**src/rtl/bcd_a_binario.sv**
```systemverilog
// Iterative packed-BCD to unsigned binary converter: one digit per clock,
// most-significant digit first, with start/busy/done handshake and digit check.
module bcd_a_binario #(
  parameter int N = 3
) (
  input  logic                     clk,
  input  logic                     rst,
  input  logic                     start,
  input  logic [N*4-1:0]           bcd_in,
  output logic                     busy,
  output logic                     done,
  output logic [$clog2(10**N)-1:0] bin_out,
  output logic                     err
);

  localparam int W  = $clog2(10**N);
  localparam int AW = W + 4;
  localparam int CW = $clog2(N + 1);

  typedef enum logic [0:0] {
    IDLE = 1'b0,
    CONV = 1'b1
  } state_t;

  // Times ten as shift-and-add; the caller guarantees no meaningful carry out.
  function automatic logic [AW-1:0] mul10(input logic [AW-1:0] a);
    return (a << 3'd3) + (a << 3'd1);
  endfunction

  function automatic logic digit_bad(input logic [3:0] d);
    return (d > 4'd9);
  endfunction

  state_t          state_r, state_nx_s;
  logic [N*4-1:0]  sh_r, sh_nx_s;
  logic [AW-1:0]   acc_r, acc_nx_s, acc_step_s;
  logic [CW-1:0]   cnt_r, cnt_nx_s;
  logic            e_r, e_nx_s, e_step_s;
  logic            busy_r, busy_nx_s;
  logic            done_r, done_nx_s;
  logic [W-1:0]    bin_r, bin_nx_s;
  logic            err_r, err_nx_s;
  logic [3:0]      digit_s;
  logic            last_s;

  assign digit_s    = sh_r[N*4-1 -: 4];
  assign acc_step_s = mul10(acc_r) + {{(AW-4){1'b0}}, digit_s};
  assign e_step_s   = e_r | digit_bad(digit_s);
  assign last_s     = (cnt_r == CW'(N - 1));

  // Next-state and datapath update for the IDLE/CONV sequencer.
  always_comb begin
    state_nx_s = state_r;
    sh_nx_s    = sh_r;
    acc_nx_s   = acc_r;
    cnt_nx_s   = cnt_r;
    e_nx_s     = e_r;
    busy_nx_s  = busy_r;
    done_nx_s  = 1'b0;
    bin_nx_s   = bin_r;
    err_nx_s   = err_r;
    case (state_r)
      IDLE: begin
        if (start) begin
          sh_nx_s    = bcd_in;
          acc_nx_s   = {AW{1'b0}};
          cnt_nx_s   = {CW{1'b0}};
          e_nx_s     = 1'b0;
          busy_nx_s  = 1'b1;
          state_nx_s = CONV;
        end else begin
          state_nx_s = IDLE;
        end
      end
      CONV: begin
        sh_nx_s  = sh_r << 4'd4;
        acc_nx_s = acc_step_s;
        e_nx_s   = e_step_s;
        cnt_nx_s = cnt_r + {{(CW-1){1'b0}}, 1'b1};
        if (last_s) begin
          // An invalid digit anywhere discards the accumulated value.
          bin_nx_s   = e_step_s ? {W{1'b0}} : acc_step_s[W-1:0];
          err_nx_s   = e_step_s;
          done_nx_s  = 1'b1;
          busy_nx_s  = 1'b0;
          state_nx_s = IDLE;
        end else begin
          state_nx_s = CONV;
        end
      end
      default: begin
        state_nx_s = IDLE;
        busy_nx_s  = 1'b0;
      end
    endcase
  end

  // State and output registers, cleared asynchronously by rst low.
  always_ff @(posedge clk or negedge rst) begin
    if (!rst) begin
      state_r <= IDLE;
      sh_r    <= {(N*4){1'b0}};
      acc_r   <= {AW{1'b0}};
      cnt_r   <= {CW{1'b0}};
      e_r     <= 1'b0;
      busy_r  <= 1'b0;
      done_r  <= 1'b0;
      bin_r   <= {W{1'b0}};
      err_r   <= 1'b0;
    end else begin
      state_r <= state_nx_s;
      sh_r    <= sh_nx_s;
      acc_r   <= acc_nx_s;
      cnt_r   <= cnt_nx_s;
      e_r     <= e_nx_s;
      busy_r  <= busy_nx_s;
      done_r  <= done_nx_s;
      bin_r   <= bin_nx_s;
      err_r   <= err_nx_s;
    end
  end

  assign busy    = busy_r;
  assign done    = done_r;
  assign bin_out = bin_r;
  assign err     = err_r;

endmodule

```
**config.mk**
```make
export PLATFORM = ihp-sg13g2
export DESIGN_NAME = bcd_a_binario
export DESIGN_NICKNAME = d
export VERILOG_FILES = /design/src/rtl/bcd_a_binario.sv
export SDC_FILE = /design/constraint.sdc
export NUM_CORES = 1
export LEC_CHECK = 0
export ABC_AREA = 1
export BUFFER_PORTS_ARGS = -buffer_cell sg13g2_buf_2
export CAP_MARGIN = 25
export CORE_MARGIN = 20
export CORE_UTILIZATION = 30
export CTS_CLUSTER_DIAMETER = 100
export DETAILED_ROUTE_END_ITERATION = 7
export MAX_ROUTING_LAYER = Metal4
export PLACE_DENSITY = 0.55
export SLEW_MARGIN = 20
export SYNTH_ARGS = -nofsm -noshare
export SYNTH_HDL_FRONTEND = slang
export SYNTH_SLANG_ARGS = --single-unit
```
**constraint.sdc**
```tcl
create_clock -name clk -period 2 [get_ports clk]
set_clock_uncertainty 0.2 [all_clocks]
set_input_delay 0.2 -clock clk [delete_from_list [all_inputs] [get_ports clk]]
set_output_delay 0.2 -clock clk [all_outputs]
set_load 0.01 [all_outputs]
```
# After elaboration in Yosys (flattened, before gate mapping)
# Index checks and enable logic that the tools add are counted.
# op_classes
addsub	3
magnitude_cmp	1
eq_ne	3
n_mux	17
bitwise	2
reduce_logical	2
# op_table
cell	n
$pmux W12 S2	1
$pmux W9 S2	1
$mux W12	1
$add A10 B10 Y10	1
$add A10 B4 Y10	1
$mux W10	1
$mux W9	1
$mux W1	7
$pmux W1 S2	3
$gt A4 B4 Y1 const B	1
$pmux W2 S2	1
$reduce_and A2 Y1	2
$add A2 B1 Y2 const B	1
$eq A2 B2 Y1 const B	1
$mux W2	1
$ne A2 B1 Y1 const B	1
$ne A2 B2 Y1 const B	1
$not A1 Y1	1
$or A1 B1 Y1	1
# totals
regBits	38
inputBits	15
out_inout_bits	13
elab_cells	37

# Depth between registers and ports, before layout
# Gate-level depths: netlist (run 1).
# depth
depth_word	3
depth_mapped	17
ltp_nobuf	17

# Worst setup path before layout (run 1)
# OpenSTA, ideal clock, no wires.
# synth_timing
kind	reg2reg
start	reg acc_r[0]
end	reg acc_r[8]
setup_time_ns	0.120
t_arrival_ns	1.086
t_required_ns	1.680
slack_ns	0.595
path_stages_with_launch	15
cell_sequence	dfrbpq_1 > nand2_2 > o21ai_1 > nor2b_2 > nand2_2 > nand2_2 > nand2_2 > nand2_2 > nand2_2 > nand2_2 > nand2_1 > nand2_1 > nand3_1 > nand3_1 > nand2_1
# synth_via
elab_chain_len	3
# synth_rtl
item	line_no	text
start: declaration	36	logic [AW-1:0] acc_r, acc_nx_s, acc_step_s;
start signal: assignment	103	acc_r <= {AW{1'b0}};
start signal: assignment	113	acc_r <= acc_nx_s;
$add A10 B10 Y10	27	return (a << 3'd3) + (a << 3'd1);
$add A10 B4 Y10	47	assign acc_step_s = mul10(acc_r) + {{(AW-4){1'b0}}, digit_s};
$pmux W9 S2	62	case (state_r)
# Every way passes these cells.
# A chain may end at the register's enable or synchronous reset.

# Worst setup path after layout (run 1)
# layout_timing
start	reg acc_r[0]
end	reg bin_r[8] (netlist: bin_out[8])
# layout_via
elab_chain_len	3
# layout_rtl
item	line_no	text
$add A10 B10 Y10	27	
$add A10 B4 Y10	47	
$mux W10	82	bin_nx_s = e_step_s ? {W{1'b0}} : acc_step_s[W-1:0];
end signal: assignment	108	bin_r <= {W{1'b0}};
end signal: assignment	118	bin_r <= bin_nx_s;
end: declaration	41	logic [W-1:0] bin_r, bin_nx_s;
# Every way passes these cells.

==> results of run 1 <==
==> routing by layer <==
| metal | GRT usage (%) | part of all wire, % | wire length (um) | vias to the layer above |
|---|---|---|---|---|
| Metal5 | - | 0 | 0 | - |
| Metal4 | 0 | 1.2 | 73 | 0 |
| Metal3 | 6.35 | 44 | 2710 | 12 |
| Metal2 | 10.7 | 55 | 3440 | 700 |
| Metal1 | - | - | - | 885 |
==> worst max-delay path, stage by stage (launching register included) <==
cell and delay (ps):
dfrbpq_1 240, nand2_2 80, o21ai_1 150, nor2b_2 160, nand2_2 60, nand2_2 40
nand2_2 50, nand2_2 40, nand2_2 50, nand2_2 50, nand2_1 50, nand2_1 40
nand3_1 100, nand3_1 60, nand2_1 40
==> layout make-up <==
type,instances,area (sq um),share of cell area (%)
sequential,38,1860,44.4
clock buffer,9,131,3.12
multi-input combinational,160,1420,34.0
clock inverter,2,10.9,0.260
inverter,34,185,4.42
timing repair buffer,55,579,13.8
==> cells by family (layout without fill, tap and decap cells) <==
group	count (synthesis)	after routing	share of synthesized area (%)
flops	38	38	52.8
buf+inv	41	100	6.80
xor+xnor	18	18	7.42
compound gates	29	29	7.57
simple gates	113	113	25.4
==> final timing paths <==
path / slack, ps / end
setup / recovery: 470 / bin_out[8]
hold / removal: 90 / cnt_r[1]
setup reg to reg: 470 / bin_out[8]
hold reg to reg: 90 / cnt_r[1]
max in group asynchronous: 770 / sh_r[11]
min in group asynchronous: 360 / sh_r[8]
==> flip-flops by register name, indices dropped and copies added (netlist names) <==
name     count
sh_r        12
err          1
bin_out     10
acc_r        9
done         1
cnt_r        2
e_r          1
busy         1
state_r      1
==> cell usage after synthesis, drive strengths merged <==
master  number
nor2        12
xor2        10
nand2       78
inv         34
a21o         1
nand2b       2
buf          7
a21oi        5
nand3       16
o21ai       23
xnor2        8
dfrbpq      38
nor2b        4
nor3         1
==> metrics by stage <==
step | power [uW] | std cells | setup WS [ps]
after floorplan | 2420 | 239 | 595
after CTS | 3110 | 298 | 465
after global placement | 2720 | 273 | 500
final | 3070 | 298 | 472
after global routing | 3300 | 298 | 261
after detailed placement | 2740 | 273 | 472
==> where the power goes <==
part	internal (uW)	total (uW)	switching (uW)
logic	459	1080	625
registers	1490	1640	152
clock network	168	350	182
==> what timing repair did <==
item / CTS / global route
hold endpoints to repair: 14 / 0
resized for setup: 0 / 0
hold buffers: 14 / 0
setup buffers: 0 / 0
==> results.yml, run 1 <==
synth:
  syn_inst: 239
  synth_top_area_share_pct: 52.8
  synthTopCellsByArea: "dfrbpq_1 53%, nand2_1 14%, o21ai_1 5.9%"
  syn_area_sq_um: 3520
  ys_ff_latch: 38
  synth.distinct_cells: 17
  yosysTopAreaCell: "dfrbpq_1"
  synth_seq_area_share_pct: 52.8
  ys_warn_count: 1
  syn_avg_cell_area_sq_um: 14.7
  synthesis.nets: 254
hold_path:
  hp-start: "cnt_r[1]"
  holdPathStages: 1
  hp-class: "flip-flop to flip-flop"
sta:
  drv_fanout: 0
  drv_slew: 0
  period_needed_ps: 1530
  setup_viol_count_final: 0
  hold_viol: 0
  rsz0062_at_grt: "false"
  fin_crit_sh_pct: 76.4
  maxSlewHeadroom_pct: 86.9
  clock.fmax_mhz: 654
  worst_pin_slew_ps: 329
  setup-tns-final_ps: 0
  holdWs_ps: 85.6
flow_run:
  maxCapViolCount: 0
placed_design:
  io_buffer_count: 27
  hpwl_um: 4680
  place_congestion: 0.595
  dpl_cell_area_sq_um: 3820
setup_path:
  timing.rr.start: "acc_r[0]"
  critPathKind: "flip-flop to flip-flop"
  required_ps: 1920
  cp-startpoint: "acc_r[0]"
  worstPathArrival_ps: 1450
  cp_max_fo: 5
  cp-start-kind: "flip-flop"
  reg2reg_depth: 14
  worstSetupEndpointType: "flip-flop"
clock_tree:
  clock_sinks: 38
  clockBufferDepth: 2
  cts_made_buffers: 9
  path_clk_slew_ps: 50
  cts_root_buffer: "buf_4"
  cts_tree: "built"
  insertion_delay_ps: 230
  htreeDepth: 3
route:
  drc: 0
  wirelength_um: 6220
  drtAntennaViolNets: 0
  vias: 1597
  first_iter_violations: 50
  dr.pass1.iters: 4
  detail_route.wl_per_cell_um: 20.9
  avgViaCountPerCell: 5.36
power:
  peakVddDrop_mv: 10.5
  power_density_nw_per_um2: 734
  p_leak_uw: 0.441
layout:
  drive_gt1_share_pct: 15.8
  stdcell_area_sq_um: 4190
  utilization_pct: 38.0
  nFillCells: 731
  final_common_cell: "nand2_1"
  nNetsFinal: 313
  diodes: 0
  syn2layout_area_growth_pct: 18.9
  layout_common_cells: "70 x nand2_1, 38 x dfrbpq_1, 36 x inv_1"
floorplanning:
  start_util_pct: 32.0
  dieHeight_um: 148
  die_x_um: 148
  io_pins: 28
  core_region_area_sq_um: 11000
  n_tap_cell: 0
  die_area_sq_um: 22000
  row_count: 27
global_routing:
  grt_first_pass_wirelength_um: 9910
  grt_usage_pct: 5.75
  grt_pass1_vias: 1634
  antenna_found_initial: 0
  grt_max_degree: 9
  overflow: 0
run_status:
  status: "finished, final reports clean"
Note: power is estimated with default switching activity, not from simulation.
==> run 2, diff against run 1 <==
==> constraint.sdc (replaced) <==
create_clock -name clk -period 1.5 [get_ports clk]
set_clock_uncertainty 0.2 [all_clocks]
set_input_delay 0.15 -clock clk [delete_from_list [all_inputs] [get_ports clk]]
set_output_delay 0.15 -clock clk [all_outputs]
set_load 0.01 [all_outputs]
==> run 2 against run 1 <==
  * Critical path depth decreased by 1
  * Setup slack got worse by 430 ps
  * Register-to-register slack got worse by 430 ps
  * Sequential cell count unchanged
  * Fmax increased by 4.5%
  * Count of clock-buffer cells in the layout unchanged
  * Final cell count increased by 5.4%
  * Sequential power increased by 32%
  * Global-route usage increased by 0.058 points
  * Hold slack about the same
  * Power increased by 38%
  * Critical path type unchanged
  * Largest cell class unchanged
  * Largest power group unchanged
==> results.yml, run 2 (synthesized netlist as in run 1, its figures left out) <==
layout:
  diodes: 0
  multiInputGateArea_sq_um: 1440
  utilization_pct: 39.5
  final_common_cell: "nand2_1"
  nNetsFinal: 329
  drive_gt1_share_pct: 18.8
  seqCellArea_sq_um: 1870
  layout_common_cells: "67 x nand2_1, 34 x inv_1, 33 x dfrbpq_1"
  nFillCells: 714
  largest-register: "sh_r"
  largest_reg_flops: 12
  syn2layout_area_growth_pct: 23.4
  final_cells: 314
setup_path:
  crit_path_frequent_cell: "nand2_2"
  cp-start-kind: "flip-flop"
  worstSetupEndpointType: "flip-flop"
  path_cells: "nor2_1, o21ai_1, nor2b_2, nand2_2, nand2_2, nand2_2, nand2_2, nand2_2, nand2_2, buf_1, xor2_1, nand2_1, o21ai_1"
  timing.rr.start: "acc_r[1]"
  required_ps: 1390
  critPathKind: "flip-flop to flip-flop"
  cp_slowest_cell: "dfrbpq_2"
  cp_max_fo: 5
  worstPathArrival_ps: 1360
  critPathMaxStageDelay_ps: 210
  cp_top_family: "simple AND/OR/NAND/NOR gates"
  crit_buf_inv: 1
  cp-startpoint: "acc_r[1]"
global_routing:
  grt_max_degree: 9
  grt_pass1_vias: 1712
  overflow: 0
  grt_usage_pct: 5.81
  grt_first_pass_wirelength_um: 10100
  antenna_found_initial: 0
floorplanning:
  dieHeight_um: 148
  row_count: 27
  n_tap_cell: 0
  io_pins: 28
  die_x_um: 148
  start_util_pct: 32.0
  die_area_sq_um: 22000
  core_region_area_sq_um: 11000
sta:
  fin_crit_sh_pct: 97.6
  clock.fmax_mhz: 683
  hold_viol: 0
  drv_fanout: 0
  setup-tns-final_ps: 0
  setup_viol_count_final: 0
  rsz0062_at_grt: "true"
  holdWs_ps: 85.2
  worst_pin_slew_ps: 353
  period_needed_ps: 1460
  drv_slew: 0
  maxSlewHeadroom_pct: 85.9
hold_path:
  hp-start: "cnt_r[1]"
  hp-class: "flip-flop to flip-flop"
clock_tree:
  insertion_delay_ps: 230
  cts_made_buffers: 9
  cts_tree: "built"
  path_clk_slew_ps: 50
  clock_sinks: 38
  clockBufferDepth: 2
  htreeDepth: 3
  cts_root_buffer: "buf_4"
run_status:
  status: "finished, final reports clean"
flow_run:
  maxCapViolCount: 0
route:
  drtAntennaViolNets: 0
  first_iter_violations: 59
  drc: 0
  wirelength_um: 6280
  dr.pass1.iters: 4
  detail_route.wl_per_cell_um: 20.0
  avgViaCountPerCell: 5.19
  vias: 1631
power:
  peakVddDrop_mv: 16.3
  power_density_nw_per_um2: 973
  p_leak_uw: 0.436
placed_design:
  place_inst: 281
  hpwl_um: 4670
  io_buffer_count: 27
  place_congestion: 0.600
-- run 2: repair_timing --
action / 4_1_cts / 5_1_grt
endpoints found under the hold margin: 17 / 0
setup buffers: 0 / 8
pin swaps: 0 / 8
endpoints found under the setup margin: 2 / 5
resized for setup: 1 / 11
hold buffers: 14 / 0
-- run 2: final timing paths --
kind / to / slack (ps) / depth (start not counted)
min in group asynchronous: acc_r[3] / 320 / 2
min reg2reg: cnt_r[1] / 90 / 1
max in group asynchronous: sh_r[11] / 470 / 3
max reg2reg: bin_out[7] / 40 / 13
max: bin_out[7] / 40 / 13
min: cnt_r[1] / 90 / 1
-- run 2: area by class of cell --
type	count	area share (%)
Sequential cell	38	43.0
Multi-Input combinational cell	160	33.0
Timing Repair Buffer	71	16.4
Inverter	34	4.34
Clock buffer	9	3.00
Clock inverter	2	0.250
-- run 2: report_power, final --
group          switching [uW]  total [uW]  internal [uW]
clock                     232         456            224
combinational             899        1600            706
sequential                174        2170           2000
total                    1310        4230           2930
-- run 2: per-stage QoR --
step	area, sq um	setup WS, ps	power, uW
floorplan	3520	94.9	3230
global placement	3890	22.5	3690
detailed placement	3890	-6.72	3700
CTS	4260	10.6	4190
global route	4350	-80.8	4520
finish	4350	36.7	4230
-- run 2: metal layers --
metal | vias to the layer above | wire length [um] | GRT usage, %
Metal3 | 12 | 2750 | 6.83
Metal1 | 920 | - | -
Metal4 | 0 | 75 | 0.0849
Metal5 | - | 0 | -
Metal2 | 699 | 3450 | 10.2
==> run 3, diff against run 2 <==
--- a/config.mk
+++ b/config.mk
@@ -13,7 +13,8 @@
 export CTS_CLUSTER_DIAMETER = 100
 export DETAILED_ROUTE_END_ITERATION = 7
 export MAX_ROUTING_LAYER = Metal4
-export PLACE_DENSITY = 0.55
+export PLACE_DENSITY = 0.47
+export RECOVER_POWER = 50
 export SLEW_MARGIN = 20
 export SYNTH_ARGS = -nofsm -noshare
 export SYNTH_HDL_FRONTEND = slang
==> constraint.sdc (replaced) <==
create_clock -name clk -period 1.5 [get_ports clk]
set_clock_uncertainty 0.2 [all_clocks]
set_input_delay 0.15 -clock clk [delete_from_list [all_inputs] [get_ports clk]]
set_output_delay 0.15 -clock clk [all_outputs]
set_load 0.005 [all_outputs]
==> run 3 against run 2 <==
  * Register-to-register slack gained 40 ps
  * Global-route usage barely moved
  * Clock power fell by 3%
  * Hold slack better by 8.1 ps
  * Utilization about the same
  * Sequential power barely moved
  * Non-clock buffer count grew 2
  * Die area did not move
  * Count of clock-buffer cells in the layout unchanged
  * Cell area down 0.13%
  * Critical path type unchanged
  * Critical endpoint is now acc_r[8]
  * Highest routed layer is now Metal3
==> results.yml, run 3 (synthesized netlist as in run 1, its figures left out) <==
sta:
  drv_fanout: 0
  hold_viol: 0
  worst_pin_slew_ps: 241
  rsz0062_at_grt: "true"
  drv_slew: 0
  fin_crit_sh_pct: 94.6
  clock.fmax_mhz: 705
  setup-tns-final_ps: 0
  setup_ws_ps: 80.7
  holdWs_ps: 93.2
  setup_viol_count_final: 0
  maxSlewHeadroom_pct: 90.4
  period_needed_ps: 1420
setup_path:
  critPathMaxStageDelay_ps: 220
  worstPathArrival_ps: 1330
  cp_max_fo: 5
  r2r_end: "acc_r[8]"
  crit_path_frequent_cell: "nand2_2"
  path_cells: "nand2_2, o21ai_1, nor2b_2, nand2_2, nand2_2, nand2_2, nand2_2, nand2_2, nand2_2, nand2_1, nand2_1, nand3_1, nand3_1, nand2_1"
  rrSetupSlack_ps: 80
  required_ps: 1410
  cp_top_family: "simple AND/OR/NAND/NOR gates"
  worstSetupEndpointType: "flip-flop"
  critPathKind: "flip-flop to flip-flop"
  reg2reg_depth: 14
  crit_buf_inv: 0
  cp-start-kind: "flip-flop"
  cp_slowest_cell: "dfrbpq_2"
  timing.rr.start: "acc_r[0]"
floorplanning:
  die_x_um: 148
  n_tap_cell: 0
  row_count: 27
  start_util_pct: 32.0
  core_region_area_sq_um: 11000
  die_area_sq_um: 22000
  dieHeight_um: 148
  io_pins: 28
route:
  first_iter_violations: 44
  vias: 1578
  drc: 0
  wl_metal4_um: 0
  avgViaCountPerCell: 4.99
  wirelength_um: 6360
  top_layer: "Metal3"
  dr.pass1.iters: 4
  metal2_length_um: 3490
  drtAntennaViolNets: 0
  wl_metal3_um: 2870
  detail_route.wl_per_cell_um: 20.1
clock_tree:
  clock_sinks: 38
  cts_made_buffers: 9
  cts_root_buffer: "buf_4"
  path_clk_slew_ps: 40
  cts_tree: "built"
  clockBufferDepth: 2
  htreeDepth: 3
  insertion_delay_ps: 220
layout:
  diodes: 0
  utilization_pct: 39.4
  layout_common_cells: "65 x nand2_1, 45 x buf_1, 33 x inv_1, 33 x dfrbpq_1, 23 x o21ai_1"
  final_common_cell: "nand2_1"
  stdcell_area_sq_um: 4340
  drive_gt1_share_pct: 14.9
  largest_reg_flops: 12
  syn2layout_area_growth_pct: 23.3
  seqCellArea_sq_um: 1870
  multiInputGateArea_sq_um: 1450
  nNetsFinal: 331
  largest-register: "sh_r"
  nFillCells: 722
hold_path:
  hp-class: "flip-flop to flip-flop"
  holdPathEnd: "bin_out[9]"
  hp-start: "bin_out[9]"
  holdPathStages: 2
power:
  peakVddDrop_mv: 9.82
  clkPwrFrac_pct: 10.6
  power_density_nw_per_um2: 961
  p_leak_uw: 0.434
  seq_power_share_pct: 51.9
  p_int_uw: 2890
  p_comb_share_pct: 37.5
  switchingPower_uw: 1280
  p_sw_share_pct: 30.7
global_routing:
  overflow: 0
  grt_usage_pct: 5.82
  grt_first_pass_wirelength_um: 10100
  antenna_found_initial: 0
  grt_pass1_vias: 1681
  grt_max_degree: 9
flow_run:
  maxCapViolCount: 0
placed_design:
  place_ws_ps: -12.7
  dpl_cell_area_sq_um: 3900
  place_congestion: 0.621
  io_buffer_count: 27
  hpwl_um: 4850
run_status:
  status: "finished, final reports clean"
-- run 3: cell count changes in the layout (fill, tap and decap cells not counted), sizes merged --
cell | before | now
buf | 66 | 68
-- run 3: area by class of cell --
cell class	count	share of cell area, %
Sequential cell	38	43.1
Multi-Input combinational cell	160	33.5
Timing Repair Buffer	73	15.8
Inverter	34	4.39
Clock buffer	9	3.01
Clock inverter	2	0.251
-- run 3: per-stage QoR --
stage | instances | total power, uW
floorplan | 239 | 3200
global placement | 284 | 3690
detailed placement | 284 | 3700
CTS | 309 | 4170
global route | 316 | 4480
finish | 316 | 4170
-- run 3: power groups by stage --
stage	logic, uW	registers [uW]	clock network [uW]
2_1_floorplan	1040	2160	0
3_3_place_gp	1520	2170	0
3_5_place_dp	1520	2170	0
4_1_cts	1550	2160	459
5_1_grt	1790	2200	494
6_report	1560	2170	442
-- run 3: worst max path at each step --
stage                     depth (start not counted)          to  slack (ps)  startpoint
after detailed placement                         17  bin_out[8]         -10    acc_r[0]
after global placement                           17  bin_out[8]          20    acc_r[0]
after floorplan                                  14    acc_r[8]          90    acc_r[0]
final                                            14    acc_r[8]          80    acc_r[0]
after global routing                             15    acc_r[8]         -40    acc_r[0]
after CTS                                        17    acc_r[8]           7    sh_r[11]
-- run 3: timing repair --
action | in CTS | in global routing
hold buffers | 14 | 0
setup buffers | 0 | 7
pin swaps | 0 | 8
resized for setup | 1 | 14
hold endpoints to repair | 14 | 0
endpoints found under the setup margin | 3 | 11
-- run 3: layer usage --
layer	vias up	GRT usage, %
Metal1	920	-
Metal2	658	10.1
Metal3	0	6.99
Metal4	0	0
Metal5	-	-
-- run 3: worst min-delay path: stages, from the launching register on --
cell	delay, ps
dfrbpq_1	180
nand2_1	40
nand2_1	40
